--- config.mk ---
export PLATFORM = asap7
export DESIGN_NAME = au_cnt_gray
export DESIGN_NICKNAME = d
export VERILOG_FILES = /design/src/rtl/au_pkg.sv /design/src/rtl/au_incdec_gray.sv /design/src/rtl/au_prefix_and.sv /design/src/rtl/au_cnt_gray.sv
export SDC_FILE = /design/constraint.sdc
export NUM_CORES = 1
export LEC_CHECK = 0
export ABC_AREA = 1
export BUFFER_PORTS_ARGS = -buffer_cell BUFx2_ASAP7_75t_R
export CELL_PAD_IN_SITES_DETAIL_PLACEMENT = 1
export CELL_PAD_IN_SITES_GLOBAL_PLACEMENT = 1
export CORE_MARGIN = 1.5
export CORE_UTILIZATION = 38
export CORNER = TC
export CTS_CLUSTER_DIAMETER = 30
export DETAILED_ROUTE_END_ITERATION = 7
export GPL_TIMING_DRIVEN = 0
export PLACE_DENSITY_LB_ADDON = 0.15
export SKIP_CTS_REPAIR_TIMING = 1
export SLEW_MARGIN = 0
export SYNTH_ARGS = -nofsm -noshare
export SYNTH_HDL_FRONTEND = slang
export SYNTH_SLANG_ARGS = --single-unit
--- constraint.sdc ---
# times in ps, capacitances in fF
create_clock -name clk -period 277 [get_ports clk]
set_clock_uncertainty 20 [all_clocks]
set_input_delay 55.4 -clock clk [delete_from_list [all_inputs] [get_ports clk]]
set_output_delay 55.4 -clock clk [all_outputs]
set_load 1 [all_outputs]
--- src/rtl/au_pkg.sv ---
// Shared arithmetic-unit package: prefix-architecture codes, parameter
// range check and binary-to-Gray constant conversion.
package au_pkg;

  localparam int ARCH_RIPPLE   = 0;
  localparam int ARCH_SKLANSKY = 1;
  localparam int ARCH_KOGGE    = 2;

  // Binary to Gray code; used for constants derived from parameters.
  function automatic longint unsigned bin2gray(input longint unsigned b);
    return b ^ (b >> 1);
  endfunction

  // Legal parameter set: WIDTH 1..63, ARCH 0..2, INIT representable in WIDTH bits.
  function automatic bit params_ok(input int width, input int arch,
                                   input longint unsigned init);
    if (width < 1 || width > 63) return 1'b0;
    if (arch < ARCH_RIPPLE || arch > ARCH_KOGGE) return 1'b0;
    if (init >= (64'd1 << width)) return 1'b0;
    return 1'b1;
  endfunction

endpackage

--- src/rtl/au_incdec_gray.sv ---
// Combinational Gray-code +/-1 step. Exactly one bit of a flips; end_flag
// marks that a is at the range end in the requested direction.
module au_incdec_gray
  import au_pkg::*;
#(
  parameter int WIDTH = 8,
  parameter int ARCH  = 0
) (
  input  logic [WIDTH-1:0] a,
  input  logic             up,
  output logic [WIDTH-1:0] z,
  output logic             end_flag
);

  localparam logic [WIDTH-1:0] GMAX = WIDTH'(bin2gray((64'd1 << WIDTH) - 64'd1));

  logic [WIDTH-1:0] zero_run;   // zero_run[i]: a[i:0] is all zero
  logic [WIDTH-1:0] lsb;        // one-hot lowest set bit of a
  logic [WIDTH-1:0] flip;
  logic             use_bit0;

  au_prefix_and #(.WIDTH(WIDTH), .ARCH(ARCH)) u_pfx (
    .x (~a),
    .y (zero_run)
  );

  // Choose the single bit to flip from parity and the lowest set bit.
  always_comb begin
    lsb    = '0;
    lsb[0] = a[0];
    for (int i = 1; i < WIDTH; i++) begin
      lsb[i] = a[i] & zero_run[i-1];
    end
    use_bit0 = up ? ~(^a) : (^a);
    flip     = '0;
    if (use_bit0) begin
      flip[0] = 1'b1;
    end else begin
      flip = lsb << 1;
      // Lowest set bit at the MSB, or no bit set at all: flip the MSB (wrap).
      if (lsb[WIDTH-1] || zero_run[WIDTH-1]) flip[WIDTH-1] = 1'b1;
    end
  end

  assign z        = a ^ flip;
  assign end_flag = up ? (a == GMAX) : (a == '0);

endmodule

--- src/rtl/au_prefix_and.sv ---
// Parallel-prefix AND: y[i] = &x[i:0]. ARCH picks ripple, Sklansky or
// Kogge-Stone; all three produce identical results.
module au_prefix_and
  import au_pkg::*;
#(
  parameter int WIDTH = 8,
  parameter int ARCH  = 0
) (
  input  logic [WIDTH-1:0] x,
  output logic [WIDTH-1:0] y
);

  logic [WIDTH-1:0] acc;
  logic [WIDTH-1:0] tmp;

  // Prefix network selected at elaboration time by ARCH.
  always_comb begin
    acc = x;
    tmp = x;
    if (ARCH == ARCH_RIPPLE) begin
      for (int i = 1; i < WIDTH; i++) begin
        acc[i] = acc[i-1] & x[i];
      end
    end else if (ARCH == ARCH_SKLANSKY) begin
      // At level k only nodes with bit k set update, and their source has
      // bit k clear, so in-place update is safe.
      for (int k = 0; (1 << k) < WIDTH; k++) begin
        for (int i = 0; i < WIDTH; i++) begin
          if (((i >> k) & 1) == 1) begin
            acc[i] = acc[i] & acc[((i >> k) << k) - 1];
          end
        end
      end
    end else begin
      for (int d = 1; d < WIDTH; d = d << 1) begin
        tmp = acc;
        for (int i = d; i < WIDTH; i++) begin
          acc[i] = tmp[i] & tmp[i-d];
        end
      end
    end
  end

  assign y = acc;

endmodule

--- src/rtl/au_cnt_gray.sv ---
// Registered Gray-code up/down counter with load, wrap/saturate,
// terminal-count flag and one-cycle overflow pulse.
module au_cnt_gray
  import au_pkg::*;
#(
  parameter int          WIDTH = 8,
  parameter int          ARCH  = 0,
  parameter int          WRAP  = 1,
  parameter int unsigned INIT  = 0
) (
  input  logic             clk,
  input  logic             rst,
  input  logic             en,
  input  logic             up,
  input  logic             load,
  input  logic [WIDTH-1:0] d,
  output logic [WIDTH-1:0] z,
  output logic             tc,
  output logic             ovf
);

  localparam logic [WIDTH-1:0] GMAX  = WIDTH'(bin2gray((64'd1 << WIDTH) - 64'd1));
  localparam logic [WIDTH-1:0] GINIT = WIDTH'(bin2gray(64'(INIT)));

  if (!params_ok(WIDTH, ARCH, 64'(INIT))) begin : g_bad_param
    $error("au_cnt_gray: illegal WIDTH/ARCH/INIT");
  end

  logic [WIDTH-1:0] z_q, z_d;
  logic             ovf_q, ovf_d;
  logic [WIDTH-1:0] step;
  logic             end_flag;

  au_incdec_gray #(.WIDTH(WIDTH), .ARCH(ARCH)) u_step (
    .a        (z_q),
    .up       (up),
    .z        (step),
    .end_flag (end_flag)
  );

  // Load/count priority and wrap-or-saturate at the range ends.
  always_comb begin
    z_d   = z_q;
    ovf_d = 1'b0;
    if (load) begin
      z_d = d;
    end else if (en) begin
      if (end_flag) begin
        ovf_d = 1'b1;
        if (WRAP != 0) z_d = up ? '0 : GMAX;
      end else begin
        z_d = step;
      end
    end
  end

  // State and overflow registers; reset overrides load and count.
  always_ff @(posedge clk) begin
    if (rst) begin
      z_q   <= GINIT;
      ovf_q <= 1'b0;
    end else begin
      z_q   <= z_d;
      ovf_q <= ovf_d;
    end
  end

  assign z   = z_q;
  assign ovf = ovf_q;
  assign tc  = en & end_flag;

endmodule
## Word-level counts from Yosys, hierarchy flattened

Index checks and enable logic that the tools add are counted.

| storage, ports and cells | value |
|---|---|
| register bits | 9 |
| output and inout bits | 10 |
| logic and storage cells | 37 |
| input port bits | 13 |

| cells by class | value |
|---|---|
| equal/unequal tests | 1 |
| mux-type cells | 10 |
| reduce and logical (&&, ||, !) cells | 5 |
| bitwise operators | 19 |

Operators with widths:

| operator | count |
|---|---|
| $mux 8 | 4 |
| $and 1x1->1 | 15 |
| $eq 8x8->1 const B | 1 |
| $logic_not 8->1 | 1 |
| $not 8->8 | 1 |
| $reduce_xor 8->1 | 1 |
| $xor 8x8->8 | 1 |
| $mux 7 | 1 |
| $mux 1 | 5 |
| $reduce_or 3->1 | 1 |
| $not 1->1 | 2 |
| $reduce_bool 2->1 | 1 |
| $logic_or 1x1->1 | 1 |

## Logic depth before layout (Yosys ltp)

| logic depth | value |
|---|---|
| depth in word-level cells | 15 |
| gate-level depth with buffers | 9 |
| mapped depth without buffers | 8 |

## Cells and area by module

A second synthesis with hierarchy kept.

| second synthesis, totals | value |
|---|---|
| cells, all modules | 125 |
| area, all modules | 15.440 um^2 |

By module, submodules not included:

| module | instances | seq. area each (um^2) | area an instance (um^2) | cells an instance |
|---|---|---|---|---|
| au_cnt_gray | 1 | 2.624 | 8.384 | 63 |
| au_incdec_gray | 1 | 0.000 | 5.570 | 48 |
| au_prefix_and | 1 | 0.000 | 1.487 | 14 |

## Worst setup path before layout

OpenSTA, ideal clock, no wires.

| timing | value |
|---|---|
| kind | reg-to-reg |
| from | reg z_q[1], in the netlist z[1] |
| to | reg z_q[0], in the netlist z[0] |
| buffers on the path | 0 |
| required time | 235.5 ps |
| setup time | 21.5 ps |
| slack | -21.5 ps |
| arrival | 257.0 ps |
| clock period less this slack | 298.5 ps |
| stages on the path, launching flop included | 9 |
| cell sequence | DFFHQNx1 -> XNOR2x1 -> XOR2x2 -> INVx2 -> OAI21x1 -> NAND2x2 -> XOR2x1 -> NAND2x1 -> AOI21x1 |

| on the way | value |
|---|---|
| longest elaborated chain between the ends | 8 |
| elaborated cells on any way between the ends | 11 |
| those cells by class | 1 x eq/ne; 6 x mux; 2 x bitwise; 2 x reduce/logical |

Ends and longest elaborated chain:

| element | RTL line | text |
|---|---|---|
| start: declaration | au_cnt_gray.sv:29 | `logic [WIDTH-1:0] z_q, z_d;` |
| start signal: assignment | au_cnt_gray.sv:63 | `z_q <= z_d;` |
| $reduce_xor 8->1 | au_incdec_gray.sv:34 | `use_bit0 = up ? ~(^a) : (^a);` |
| $not 1->1 | au_incdec_gray.sv:34 |  |
| $mux 1 | au_incdec_gray.sv:34 |  |
| $mux 1 | au_incdec_gray.sv:36 | `if (use_bit0) begin` |
| $xor 8x8->8 | au_incdec_gray.sv:45 | `assign z = a ^ flip;` |
| $mux 8 * | au_cnt_gray.sv:48 | `if (end_flag) begin` |
| $mux 8 * | au_cnt_gray.sv:47 | `end else if (en) begin` |
| $mux 8 * | au_cnt_gray.sv:45 | `if (load) begin` |

Mark *: on every way between the ends. The rest lies on a longest branch, timed or not. The select of a mux whose other input is x is not followed.
A chain may end at the register's enable or synchronous reset.

## Worst setup path in the final report

Ends and elaborated chain as after synthesis.

==> results.yml <==
final_layout:
  ff_latch_area_um2: 2.64
  diodes: 0
  syn_to_final_growth_pct: 27.6
  final_nets: 154
  fill_cells: 263
  fin_area_um2: 17.7
  final_util_pct: 52.2
  drive_gt1_share_pct: 38.6
  multi_input_area_um2: 10.2
setup_path:
  crit_path_max_incr_delay_ps: 77
  crit_start: "z[1]$_SDFFE_PP0P_"
  startpoint_type: "flop"
  path_class: "flop to flop"
  endpoint_kind: "flop"
  worst_ep_required_time_ps: 287
  arrival_ps: 312
  crit_chain: "XNOR2x1 > XOR2x2 > INVx2 > OAI21x1 > NAND2x2 > XOR2x1 > NAND2x1 > AOI21x1"
  r2r_start: "z[1]$_SDFFE_PP0P_"
  critPathMaxFanout: 6
  cp_slowest_cell: "DFFHQNx2"
die:
  die_w_um: 9.05
  die-area_um2: 81.9
  rows: 21
  core_um2: 34.0
  io_pins: 23
  die_h_um: 9.05
  start_util_pct: 40.9
global_routing:
  first_global_vias: 1019
  grt.total_usage_pct: 4.79
  grt_max_degree: 11
  grt_overflow: 0
  grt_pass1_wl_um: 477
drt:
  num_vias: 1039
  wl_per_cell_um: 1.56
  m4_length_um: 18
  ant_nets: 0
  wl_m2_um: 105
  drc: 0
  finalWirelength_um: 284
  drt_first_pass_iters: 3
  vias_per_cell: 5.71
  wl_m3_um: 143
  first_iter_violations: 5
power_and_ir_drop:
  power_leakage_nw: 13.7
  powerDensity_nw_per_um2: 10000
  p_total_w: 0.000177
  ir_worst_vdd_v: 0.00169
synth:
  yosysWarnings: 1
  synthesis.area_um2: 13.9
  ys_seq_elements: 9
  synthCells: 112
  synth.distinct_cells: 23
  synth_nets: 125
  syn_area_per_cell_um2: 0.124
  yosysSeqAreaShare_pct: 18.9
clocking:
  cts_tree: "built"
  cts_sinks: 9
  clkLatencyLatePin_ps: 41
  htreeDepth: 1
  cts_root_buf: "BUFx2"
  clk_path_buf_depth: 2
  cts_inserted_buffers: 3
  clkTransAtPathRegs_ps: 20
status:
  violations: "setup timing"
  status: "finished, violations left"
placed_design:
  gp_congestion: 0.487
  portBuffers: 20
  place_area_um2: 16.7
  dp_hpwl_um: 237
  place_ws_ps: -34.7
sta:
  setup_viol: 9
  final.min_clock_period_ps: 302
  drv_slew: 0
  tightest_slew_ps: 102
  relSlewSlack_pct: 68.3
  finalSetupTns_ps: -174
  clock.fmax_mhz: 3310
  setup_ws_ps: -25.2
  rsz0062_at_grt: "yes"
  hold_violations: 0
  finalCritPeriodShare_pct: 109
run:
  drv_cap: 0
hold_path:
  hp-class: "primary input to flop"
  min_from: "d[1]"
## state kept, by name (all words and copies together) (netlist names)
name / flops
ovf: 1
z: 8
## report_power, final
part | total, W | switching [W] | internal [W] | leakage (nW)
Clock | 0.0000299 | 0.0000153 | 0.0000146 | 0.273
Sequential | 0.0000464 | 0.00000408 | 0.0000423 | 2.08
Combinational | 0.000101 | 0.0000606 | 0.0000405 | 11.3
## layout by cell type (no fill, tap or decap)
cell and count:
AND2x2 4, AND2x4 1, AND3x1 3, AND3x4 1
AND5x2 1, AOI21x1 15, AOI22x1 8, BUFx2 25
BUFx3 5, BUFx6f 3, DFFHQNx1 8, DFFHQNx2 1
INVx1 17, INVx2 4, NAND2x1 7, NAND2x2 1
NAND3x1 5, NAND3x2 2, NOR2x1 6, NOR2x2 1
NOR3x1 4, OAI21x1 7, OR3x1 1, XNOR2x1 1
XNOR2x2 1, XOR2x1 4, XOR2x2 4
## per-layer routing
layer  vias to the layer above  GRT usage (%)  part of all wire (%)
M1                         411              -                     -
M2                         568           9.24                    37
M3                          40           9.71                    50
M4                          20           2.26                   6.3
M5                           0           2.24                   6.0
M6                           0              0                     0
M7                           -              0                     0
## final cells by class
| class | instances | area share (%) |
|---|---|---|
| flip-flops and latches | 9 | 14.9 |
| well taps | 42 | 6.90 |
| inverters | 21 | 5.51 |
| repair buffers | 24 | 10.3 |
| plain buffers | 5 | 3.29 |
| multi-input cells | 77 | 57.5 |
| clock buffers | 4 | 1.64 |
## critical path, delay by kind of cell (launching register included)
kind | cells | cell delay (ps)
compound gates | 2 | 33
xor+xnor | 3 | 100
buf+inv | 1 | 13
flops | 1 | 77
simple gates | 2 | 45
## final timing paths
path                            depth (start not counted)  slack, ps                end
worst min-delay path                                    3         14  z[1]$_SDFFE_PP0P_
worst min register to register                          3         64  z[4]$_SDFFE_PP0P_
worst max register to register                          8        -25  z[0]$_SDFFE_PP0P_
worst max-delay path                                    8        -25  z[0]$_SDFFE_PP0P_
## per-stage QoR
step / std cells / hold slack [ps]
final: 182 / 14.2
after global routing: 182 / 14.2
after CTS: 178 / 16.4
after detailed placement: 174 / 63.0
after global placement: 174 / 62.2
after floorplan: 112 / 44.0
## logic make-up after synthesis
logic type	Yosys count	synth area share, %
AOI/OAI and AO/OA	30	26.8
buffers and inverters	26	11.2
DFF	9	18.9
and+or+nand+nor	37	31.0
xor gates and xnor gates	10	12.1
## cell usage after synthesis
| cell type | count | area (um^2) |
|---|---|---|
| INVx1 | 17 | 0.744 |
| XNOR2x1 | 1 | 0.175 |
| OAI21x1 | 7 | 0.816 |
| AND3x1 | 4 | 0.350 |
| NAND2x1 | 7 | 0.612 |
| XOR2x2 | 4 | 0.642 |
| XNOR2x2 | 1 | 0.160 |
| NOR2x1 | 6 | 0.525 |
| BUFx2 | 2 | 0.146 |
| NAND3x2 | 1 | 0.292 |
| NAND3x1 | 6 | 0.962 |
| AND5x1 | 1 | 0.117 |
| INVx2 | 4 | 0.233 |
| AOI21x1 | 15 | 1.75 |
| AND2x2 | 5 | 0.437 |
| XOR2x1 | 4 | 0.700 |
| DFFHQNx1 | 9 | 2.62 |
| NAND2x2 | 1 | 0.146 |
| NOR2x2 | 1 | 0.146 |
| AOI22x1 | 8 | 1.17 |
| BUFx6f | 3 | 0.437 |
| OR3x1 | 1 | 0.0875 |
| NOR3x1 | 4 | 0.642 |
No activity file was read; power rests on OpenSTA's default activity.
